===== src/rtl/rv32_pkg.sv =====
// rtl/rv32_pkg.sv - shared RV32I core types and constants
package rv32_pkg;

    typedef enum logic [2:0] {
        S_IDLE,
        S_REQ,
        S_WAIT,
        S_HOLD,
        S_DRAIN
    } fetch_state_t;

    localparam logic [31:0] RV32_NOP         = 32'h0000_0013;
    localparam logic [31:0] INSTR_BYTES      = 32'd4;
    localparam logic [31:0] DEFAULT_RESET_PC = 32'h0000_0000;

endpackage


===== src/rtl/pc_fetch.sv =====
// rtl/pc_fetch.sv - RV32I fetch stage: PC register, single-request imem port, fetch buffer
module pc_fetch
    import rv32_pkg::*;
#(
    parameter logic [31:0] RESET_PC = DEFAULT_RESET_PC
) (
    input  logic        clk,
    input  logic        rst_n,
    output logic [31:0] pc_o,
    input  logic [31:0] pc_plus4_i,
    output logic        imem_req_o,
    output logic [31:0] imem_addr_o,
    input  logic        imem_gnt_i,
    input  logic        imem_rvalid_i,
    input  logic [31:0] imem_rdata_i,
    input  logic        redirect_i,
    input  logic [31:0] redirect_pc_i,
    output logic        if_valid_o,
    input  logic        if_ready_i,
    output logic [31:0] if_pc_o,
    output logic [31:0] if_instr_o
);

    fetch_state_t state, state_nxt;
    logic [31:0]  pc;
    logic [31:0]  req_pc;
    logic         if_valid;
    logic [31:0]  if_pc;
    logic [31:0]  if_instr;
    logic         granted;
    logic         returned;

    assign granted  = (state == S_REQ)  && imem_gnt_i;
    assign returned = (state == S_WAIT) && imem_rvalid_i;

    always_ff @(posedge clk or negedge rst_n) begin
        if (!rst_n) begin
            state <= S_IDLE;
        end else begin
            state <= state_nxt;
        end
    end

    always_comb begin
        state_nxt = state;
        case (state)
            S_IDLE:  state_nxt = S_REQ;
            S_REQ: begin
                if (imem_gnt_i) begin
                    state_nxt = redirect_i ? S_DRAIN : S_WAIT;
                end
            end
            S_WAIT: begin
                if (redirect_i) begin
                    state_nxt = imem_rvalid_i ? S_REQ : S_DRAIN;
                end else if (imem_rvalid_i) begin
                    state_nxt = S_HOLD;
                end
            end
            S_HOLD: begin
                if (redirect_i || if_ready_i) begin
                    state_nxt = S_REQ;
                end
            end
            // A redirect here only retargets pc; the drained response still ends the drain,
            // otherwise a redirect coincident with rvalid would wait forever.
            S_DRAIN: begin
                if (imem_rvalid_i) begin
                    state_nxt = S_REQ;
                end
            end
            default: state_nxt = S_IDLE;
        endcase
    end

    always_ff @(posedge clk or negedge rst_n) begin
        if (!rst_n) begin
            pc       <= RESET_PC;
            req_pc   <= '0;
            if_valid <= 1'b0;
            if_pc    <= '0;
            if_instr <= RV32_NOP;
        end else begin
            if (redirect_i) begin
                pc <= {redirect_pc_i[31:2], 2'b00};
            end else if (granted) begin
                pc <= pc_plus4_i;
            end

            if (granted) begin
                req_pc <= pc;
            end

            // Redirect squashes the buffer even if decode handshakes on the same edge
            if (redirect_i) begin
                if_valid <= 1'b0;
            end else if (returned) begin
                if_valid <= 1'b1;
                if_pc    <= req_pc;
                if_instr <= imem_rdata_i;
            end else if ((state == S_HOLD) && if_ready_i) begin
                if_valid <= 1'b0;
            end
        end
    end

    assign pc_o        = pc;
    assign imem_addr_o = pc;
    assign imem_req_o  = (state == S_REQ);
    assign if_valid_o  = if_valid;
    assign if_pc_o     = if_pc;
    assign if_instr_o  = if_instr;

endmodule


===== config.mk =====
export PLATFORM = ihp-sg13g2
export DESIGN_NAME = pc_fetch
export DESIGN_NICKNAME = d
export VERILOG_FILES = /design/src/rtl/rv32_pkg.sv /design/src/rtl/pc_fetch.sv
export SDC_FILE = /design/constraint.sdc
export NUM_CORES = 1
export LEC_CHECK = 0
export BUFFER_PORTS_ARGS = -buffer_cell sg13g2_buf_2
export CORE_MARGIN = 25
export CORE_UTILIZATION = 54
export CTS_CLUSTER_SIZE = 6
export DETAILED_ROUTE_END_ITERATION = 12
export PLACE_DENSITY = 0.89
export SLEW_MARGIN = 0
export SYNTH_ARGS = -nofsm -noshare
export SYNTH_HDL_FRONTEND = slang
export SYNTH_SLANG_ARGS = --single-unit

===== constraint.sdc =====
create_clock -name clk -period 2.3 [get_ports clk]
set_input_delay 0.23 -clock clk [delete_from_list [all_inputs] [get_ports clk]]
set_output_delay 0.23 -clock clk [all_outputs]
set_load 0.02 [all_outputs]

==> qor.yml, run 1 <==
cpLargestDelayFamily: "buffers and inverters"
ys_seq_area_share_pct: 61.13
intPower_w: 0.007253
worst_ep_required_time_ns: 2.53
io_buffers: 229
cp.arrival_ns: 1.64
startpoint: "state[2]$_DFFE_PN0P_"
critPathKind: "flop to flop"
nFillCells: 738
hpwl_mm: 20.79
n_tap_cell: 0
grt_max_degree: 17
wl_per_cell_um: 34.49
clk_pin_slew_ns: 0.02
maxCapViolCount: 0
synth.most_common_cell: "dfrbpq_1"
crit_chain: "buf_1 > nor2_2 > nand2_2 > buf_1 > buf_1 > mux2_1"
dr_total_vias: 4601
dieHeight_um: 190.0
core-area_sq_um: 18940
grt_pass1_vias: 4915
antenna_cells: 0
antenna_left: 0
syn_avg_cell_area_sq_um: 21.81
cts_setup_buffers: 0
cts_root_buf: "buf_8"
drt_wl_total_mm: 26.45
cp-start-kind: "flop"
drv_slew: 0
grt_usage_pct: 9.771
power_w: 0.009534
fin_nets: 867
status: "finished, violations left"
synth_cells: 485
synthFlopType: "dfrbpq_1"
powerDensity_nw_per_um2: 680.1
synth_seq_cells: 132
fin_ws_ns: 0.8916
finalHoldViolCount: 0
cp_max_fo: 8
crit_buf_inv: 3
ys_warn_count: 1
critPathMaxStageDelay_ns: 0.26
post-place-ws_ns: 0.8162
syn_nets: 587
firstDrtPassIters: 4
synth_common_cells: "dfrbpq_1, mux2_1, buf_1"
utilization_pct: 74.00
finalSetupViolCount: 0
die-area_sq_um: 36080
clockBufferDepth: 3
crit_cells: 6
drive_above_1_share_pct: 36.90
worst_slew_pin_slew_ns: 0.2483
r2r-start: "state[2]$_DFFE_PN0P_"
ys_types: 24
grt_pass1_wl_mm: 39.58
ir_worst_vdd_uv: 7835
rows: 36
cp-endpoint: "req_pc[9]$_DFFE_PN0P_"
first_iter_violations: 240
cts_max_level: 5
combPwrFrac_pct: 21.4
yosysTopAreaCell: "dfrbpq_1"
violations: "fanout limit"
min_path_type: "input port to flop"
initial_core_util_pct: 55.84
antenna_found_initial: 0
area_delta_synth_final_pct: 32.52
max-slew-margin-rel_pct: 90.10
clkLatencyLatePin_ns: 0.36
drv_fanout: 1
r2r_slack_ns: 0.89
p_clk_share_pct: 30.4
cts_buffers: 49
ioPinCount: 232
drc: 0
grt_setup_unrepaired: "no"
cts_hold_buf: 0
fmax_mhz: 710.0
die_w_um: 190.0
vias_per_cell: 5.999
yosysTopAreaCellShare_pct: 61.13
gp_congestion: 0.6129
critPathMostFrequentCell: "buf_1"
final.min_clock_period_ns: 1.408
cts.repair.resized: 0
worstRegToRegCells: 6
seqPwrFrac_pct: 48.2
fin_tns_setup_ns: 0
syn_area_sq_um: 10580
tritoncts: "built"
rr_endpoint: "req_pc[9]$_DFFE_PN0P_"
skew_ns: 0.008555
synthTopCellsByArea: "dfrbpq_1, mux2_1, buf_1"
slowest_stage: "buf_1"
p_leak_nw: 445.1
swShare_pct: 23.92
grt-ovfl-total: 0
cts_sinks: 132
crit_path_end_kind: "flop"
final.period_utilization_pct: 61.24
p_sw_w: 0.002281
## layer usage
layer | up-vias | routed length [um] | share of wire, % | track usage, %
Metal5 | - | 0 | 0 | 0
Metal4 | 0 | 324 | 1.2 | 0
Metal3 | 58 | 11390 | 43 | 14.90
Metal2 | 2214 | 14730 | 56 | 25.34
Metal1 | 2329 | - | - | -
## registers in the layout, summed over array words and instances, names as in the netlist
name	count
if_instr_o	32
if_pc_o	32
if_valid_o	1
imem_addr_o	32
req_pc	32
state	3
## cell families (layout without fill, tap and decap cells)
logic type,after synthesis,after routing,share of synthesized area [%]
compound gates,39,39,3.413
buf+inv,79,361,6.844
flops,132,132,61.13
mux,97,97,16.64
simple gates,138,138,11.97
## power groups by stage
stage          combinational [W]  clock (W)  sequential, W
3_3_place_gp             0.00199          0        0.00456
3_5_place_dp             0.00203          0        0.00460
2_1_floorplan           0.000998          0        0.00478
4_1_cts                  0.00207    0.00292        0.00460
5_1_grt                  0.00220    0.00304        0.00467
6_report                 0.00204    0.00290        0.00459
## how the worst min path moves through the flow
stage                              startpoint                     endpoint  slack (ns)  depth (start not counted)
floorplan           if_instr_o[0]$_DFFE_PN1P_    if_instr_o[0]$_DFFE_PN1P_        0.30                          1
detailed placement     if_pc_o[5]$_DFFE_PN0P_       if_pc_o[5]$_DFFE_PN0P_        0.31                          1
global route                  imem_rdata_i[9]    if_instr_o[9]$_DFFE_PN0P_        0.04                          2
global placement       req_pc[26]$_DFFE_PN0P_      if_pc_o[26]$_DFFE_PN0P_        0.31                          1
CTS                           imem_rdata_i[2]    if_instr_o[2]$_DFFE_PN0P_        0.04                          2
finish                      redirect_pc_i[21]  imem_addr_o[21]$_DFFE_PN0P_        0.06                          3
## through the flow
step	std cells	instance area, sq um	hold WS [ns]
floorplan	485	10580	0.2989
global placement	714	12490	0.3080
detailed placement	714	12490	0.3086
CTS	767	14020	0.04313
global route	767	14020	0.03744
finish	767	14020	0.05930
## cell usage in the layout, fill, tap and decap left out
cell type	count
a22oi_1	2
nand2_2	1
nor2_2	1
o21ai_1	34
nor3_1	1
buf_2	230
mux2_1	97
and2_1	4
inv_1	12
nand3_1	33
dfrbpq_1	132
a21o_1	1
nand4_1	31
nand2b_1	1
buf_8	33
buf_16	16
or2_1	1
nor4_2	1
a21oi_1	2
buf_1	69
nor2b_1	32
nand2_1	31
nor2_1	1
inv_2	1
## worst min-delay path, cell delays in order
cell,delay (ns)
buf_2,0.06
nand2_1,0.03
nand3_1,0.05
## area by class of cell
| class | count | area, sq um | share of cell area, % |
|---|---|---|---|
| Sequential cell | 132 | 6467 | 46.13 |
| Inverter | 9 | 50.80 | 0.3624 |
| Clock buffer | 49 | 1504 | 10.73 |
| Timing Repair Buffer | 299 | 2587 | 18.46 |
| Clock inverter | 4 | 21.77 | 0.1553 |
| Multi-Input combinational cell | 274 | 3387 | 24.17 |
(Power assumes the default switching activity.)
==> inputs of run 2 (changes only) <==
- ABC_AREA: unset -> 1
- CORE_UTILIZATION: 54 -> 50
- PLACE_DENSITY: 0.89 -> 0.84
- clock period: 2.3 -> 1.45 ns (I/O delays scaled with it)
==> run 2 against run 1 <==
The flow still finishes with violations (fanout limit). Global-route usage increased by 1.1 points. Hold slack got worse by 0.049 ns. Synthesized area decreased by 4.2%. Total power increased by 66%. Synthesized cell count increased by 11%. Routed wire length increased by 14%. Register-to-register slack got worse by 0.77 ns. Critical path type unchanged. Critical endpoint is now req_pc[21]$_DFFE_PN0P_. Largest cell class unchanged. Largest power group unchanged.
==> qor.yml, run 2 <==
skew_ns: 0.008487
holdCritStartpoint: "pc_plus4_i[14]"
cp-start-kind: "flop"
rr_endpoint: "req_pc[21]$_DFFE_PN0P_"
antenna_left: 0
vias_per_cell: 5.930
cp_max_fo: 8
synth.most_common_cell: "dfrbpq_1"
r2r_slack_ns: 0.12
synth_cells: 536
hpwl_mm: 20.19
worst_ep_required_time_ns: 1.68
hold_depth: 3
clockBufferDepth: 3
powerDensity_nw_per_um2: 1046
r2r-start: "state[0]$_DFFE_PN0P_"
clkLatencyLatePin_ns: 0.37
die-area_sq_um: 37020
die_w_um: 192.4
drive_above_1_share_pct: 34.40
layout_common_cells: "buf_2, dfrbpq_1, nand2_1"
cp.arrival_ns: 1.56
antenna_found_initial: 0
syn_avg_cell_area_sq_um: 18.92
area_delta_synth_final_pct: 49.18
finalHoldViolCount: 0
cts_setup_buffers: 0
drt_wl_total_mm: 30.28
cts_sinks: 132
fmax_mhz: 751.7
min_path_type: "input port to flop"
crit_path_end_kind: "flop"
firstDrtPassIters: 4
final_common_cell: "buf_2"
critPathKind: "flop to flop"
use_metal4_pct: 1.471
synth_seq_cells: 132
fin_nets: 1010
grt_most_used_layer: "Metal2"
status: "finished, violations left"
ys_types: 18
initial_core_util_pct: 51.20
yosysTopAreaCellShare_pct: 63.78
worst_slew_pin_slew_ns: 0.2739
cts_buffers: 49
drv_slew: 0
fin_tns_setup_ns: 0
grt_pass1_vias: 5312
power_w: 0.01582
nFillCells: 733
violations: "fanout limit"
dr_total_vias: 5396
drv_fanout: 1
tritoncts: "built"
final.period_utilization_pct: 91.75
cts_root_buf: "buf_8"
grt_util_metal2_pct: 30.55
clk_pin_slew_ns: 0.03
ir_worst_vdd_uv: 23870
n_tap_cell: 0
gp_congestion: 0.5803
rows: 37
grt-ovfl-total: 0
synth_common_cells: "dfrbpq_1, nand2_1, buf_1"
yosysTopAreaCell: "dfrbpq_1"
ys_warn_count: 1
dieHeight_um: 192.4
ys_seq_area_share_pct: 63.78
hold_path_end: "imem_addr_o[14]$_DFFE_PN0P_"
synthFlopType: "dfrbpq_1"
grt_pass1_wl_mm: 43.72
core-area_sq_um: 19800
syn_nets: 638
synthTopCellsByArea: "dfrbpq_1, nand2_1, mux2_1"
cts_max_level: 5
max-slew-margin-rel_pct: 89.08
use_metal3_pct: 13.78
wl_per_cell_um: 33.27
maxCapViolCount: 0
first_iter_violations: 354
final.min_clock_period_ns: 1.330
syn_area_sq_um: 10140
worstRegToRegCells: 8
grt_setup_unrepaired: "no"
grt_usage_pct: 10.92
utilization_pct: 76.37
io_buffers: 229
drc: 0
finalSetupViolCount: 0
p_leak_nw: 455.1
antenna_cells: 0
ioPinCount: 232
grt_max_degree: 17
run 2: cell types whose count changed after synthesis, moves of 4 or more:
cell / delta
a21oi_1: +25
buf_8: -4
nand2_2: +17
nand2_1: +84
and2_1: -4
inv_1: +30
nor2b_1: -31
nand4_1: -31
nor2_1: +28
mux2_1: -58
buf_1: -6
run 2: power by group:
part | switching (W) | internal (W)
registers | 0.000574 | 0.00697
clock network | 0.00134 | 0.00327
logic | 0.00217 | 0.00150
run 2: repair_timing:
action,in CTS,in global routing
hold buffers,87,0
endpoints found under the hold margin,61,0
endpoints found under the setup margin,0,33
gates resized for setup,0,3
run 2: per-layer routing:
layer	vias to the layer above	wire [um]
Metal2	2574	17050
Metal1	2564	-
Metal4	0	2393
Metal3	258	10830
Metal5	-	0
run 2: area by class of cell:
cell class / instances / area, sq um / share of cell area (%)
clock inverters: 4 / 21.77 / 0.1440
clock buffers: 49 / 1504 / 9.945
inverters: 39 / 215.9 / 1.428
multi-input cells: 305 / 2916 / 19.28
repair buffers: 381 / 4001 / 26.45
flip-flops and latches: 132 / 6467 / 42.75
run 2: cell families (layout without fill, tap and decap cells):
group           after synthesis  after routing  synth area share [%]
mux                          39             39                 6.979
buf+inv                      99            473                 7.498
compound gates               65             65                 5.851
simple gates                201            201                 15.89
flops                       132            132                 63.78
run 2: how the worst max path moves through the flow:
stage	startpoint	end	slack (ns)	cells past startpoint
after floorplan	state[0]$_DFFE_PN0P_	imem_addr_o[5]$_DFFE_PN0P_	0.34	8
after global placement	state[0]$_DFFE_PN0P_	imem_addr_o[30]$_DFFE_PN0P_	0.16	9
after detailed placement	state[0]$_DFFE_PN0P_	imem_addr_o[31]$_DFFE_PN0P_	0.1	9
after CTS	state[0]$_DFFE_PN0P_	imem_addr_o[19]$_DFFE_PN0P_	0.06	8
after global routing	state[0]$_DFFE_PN0P_	req_pc[21]$_DFFE_PN0P_	0.01	8
final	state[0]$_DFFE_PN0P_	req_pc[21]$_DFFE_PN0P_	0.12	8
run 2: metrics by stage:
stage	instances	hold slack [ns]	cell area [sq um]	setup slack, ns
detailed placement	770	0.2818	12170	0.09570
floorplan	536	0.2264	10140	0.3442
global route	910	0.004191	15120	0.01180
finish	910	0.01042	15120	0.1196
CTS	910	0.002184	15120	0.06165
global placement	770	0.2774	12170	0.1586
run 2: critical path, stage by stage (launching register included):
cell	delay [ns]
dfrbpq_1	0.26
inv_1	0.07
nor3_2	0.14
nand2_2	0.12
buf_1	0.14
buf_1	0.16
buf_1	0.16
nor2_1	0.09
a21oi_1	0.06
==> inputs of run 3 (changes only) <==
- BUFFER_PORTS_ARGS: -buffer_cell sg13g2_buf_2 -> unset
- CORE_UTILIZATION: 50 -> 55
- DONT_BUFFER_PORTS: unset -> 1
- PLACE_DENSITY: 0.84 -> unset
- PLACE_DENSITY_LB_ADDON: unset -> 0.25
==> run 3 against run 2 <==
The run still ends with fanout limit unresolved. Maximum frequency down 2.4%. Die area is 6.8% lower. Cell area down 14%. Routed wire length decreased by 14%. Hold slack better by 0.013 ns. Sequential share of layout area grew 6.8 points. First-iteration DRC count fell by 12%. Critical path depth did not move. Utilization decreased by 3.2 points. Count of clock-buffer cells in the layout unchanged. Largest cell class unchanged. Highest routed layer is now Metal5.
==> qor.yml, run 3 (synthesized netlist as in run 2, its figures left out) <==
status: "finished, violations left"
violations: "fanout limit"
critPathKind: "flop to flop"
gp_congestion: 0.5869
worst_slew_pin_slew_ns: 0.3048
firstDrtPassIters: 5
ioPinCount: 232
combPwrFrac_pct: 14.8
die_w_um: 185.8
wl_per_cell_um: 37.28
grt_pass1_wl_mm: 34.73
fmax_mhz: 733.7
dr_total_vias: 4538
drt_wl_total_mm: 26.17
powerDensity_nw_per_um2: 996.2
tritoncts: "built"
metal3WireLength_mm: 11.89
maxCapViolCount: 0
wl_metal2_mm: 13.42
vias_per_cell: 6.464
cp.arrival_ns: 1.66
final.period_utilization_pct: 94.00
cts_sinks: 132
drive_above_1_share_pct: 11.97
antenna_left: 0
drc: 0
cts_buffers: 49
core-area_sq_um: 17840
antenna_cells: 0
p_leak_nw: 428.8
dieHeight_um: 185.8
fin_ws_ns: 0.08703
cp_max_fo: 8
drv_slew: 0
seqPwrFrac_pct: 64.4
grt_max_degree: 133
fin_tns_setup_ns: 0
first_iter_violations: 313
cp-start-kind: "flop"
worst_ep_required_time_ns: 1.75
clk_pin_slew_ns: 0.04
clkLatencyLatePin_ns: 0.43
ir_worst_vdd_uv: 11120
area_delta_synth_final_pct: 28.76
nFillCells: 680
n_tap_cell: 0
final.min_clock_period_ns: 1.363
swShare_pct: 26.68
cts_max_level: 5
finalSetupViolCount: 0
crit_path_end_kind: "flop"
layout_common_cells: "dlygate4sd3_1, dfrbpq_1, nand2_1"
rows: 35
grt_usage_pct: 9.271
wl_metal4_um: 816
antenna_found_initial: 0
fin_nets: 802
intPower_w: 0.009535
max-slew-margin-rel_pct: 87.84
p_sw_w: 0.003470
finalHoldViolCount: 0
grt_setup_unrepaired: "no"
die-area_sq_um: 34510
p_clk_share_pct: 20.8
drv_fanout: 4
post-place-ws_ns: 0.02371
skew_ns: 0.01491
hpwl_mm: 15.88
grt-ovfl-total: 0
clockBufferDepth: 3
io_buffers: 0
initial_core_util_pct: 56.82
grt_pass1_vias: 4393
top_layer_used: "Metal5"
cts_root_buf: "buf_4"
min_path_type: "input port to flop"
run 3: cell count changes in the layout (fill, tap and decap cells not counted), moves of 13 or more:
cell and change:
buf_2 -231, dlygate4sd3_1 +44, buf_4 +32, buf_1 -23
buf_8 -17, buf_16 -13
run 3: power groups by stage:
stage / Clock, W / Combinational, W / Sequential [W]
after floorplan: 0 / 0.00142 / 0.00794
final: 0.00271 / 0.00192 / 0.00837
after global placement: 0 / 0.00141 / 0.00842
after global routing: 0.00289 / 0.00215 / 0.00852
after detailed placement: 0 / 0.00148 / 0.00845
after CTS: 0.00268 / 0.00172 / 0.00839
run 3: path summary, 6_finish.rpt:
kind	from	to	slack [ns]	cells past startpoint
setup / recovery	state[0]$_DFFE_PN0P_	imem_addr_o[23]$_DFFE_PN0P_	0.09	8
hold reg to reg	req_pc[25]$_DFFE_PN0P_	req_pc[25]$_DFFE_PN0P_	0.29	2
setup reg to reg	state[0]$_DFFE_PN0P_	imem_addr_o[23]$_DFFE_PN0P_	0.09	8
max in group asynchronous	rst_n	imem_addr_o[2]$_DFFE_PN0P_	0.72	4
min in group asynchronous	rst_n	if_instr_o[28]$_DFFE_PN0P_	0.41	2
hold / removal	imem_gnt_i	imem_addr_o[0]$_DFFE_PN0P_	0.02	3
run 3: routing by layer:
| layer | vias to the layer above | GRT usage, % |
|---|---|---|
| Metal5 | - | 0 |
| Metal2 | 2238 | 22.56 |
| Metal1 | 2140 | - |
| Metal4 | 10 | 0.02633 |
| Metal3 | 150 | 15.28 |
run 3: cell type report:
class                           count  area [sq um]  share of cell area, %
Sequential cell                   132          6468                  49.55
Inverter                           39         214.1                  1.640
Multi-Input combinational cell    305          2916                  22.33
Timing Repair Buffer              173          2578                  19.75
Clock inverter                      4         21.77                 0.1668
Clock buffer                       49         856.4                  6.560
run 3: through the flow:
stage / utilization [%] / area [sq um] / total power (W) / cells / hold slack (ns)
after floorplan: - / 10140 / 0.009364 / 536 / 0.2264
after global placement: 55.32 / 9872 / 0.009831 / 512 / 0.2282
after detailed placement: 55.32 / 9872 / 0.009934 / 512 / 0.2314
after CTS: 70.68 / 12610 / 0.01280 / 679 / -0.1449
after global routing: 73.16 / 13050 / 0.01355 / 702 / 0.01064
final: 73.16 / 13050 / 0.01301 / 702 / 0.02295
run 3: critical path, stage by stage (launching register included):
cell,delay (ns)
dfrbpq_2,0.22
inv_1,0.05
nor3_2,0.10
nand2_2,0.12
nor2_2,0.15
buf_1,0.19
buf_2,0.20
nand2_1,0.12
nand3_1,0.07
run 3: what timing repair did:
item | in CTS | in global routing
setup endpoints to repair | 0 | 31
hold buffers | 114 | 20
setup buffers | 0 | 3
endpoints found under the hold margin | 200 | 65
gates resized for setup | 0 | 3
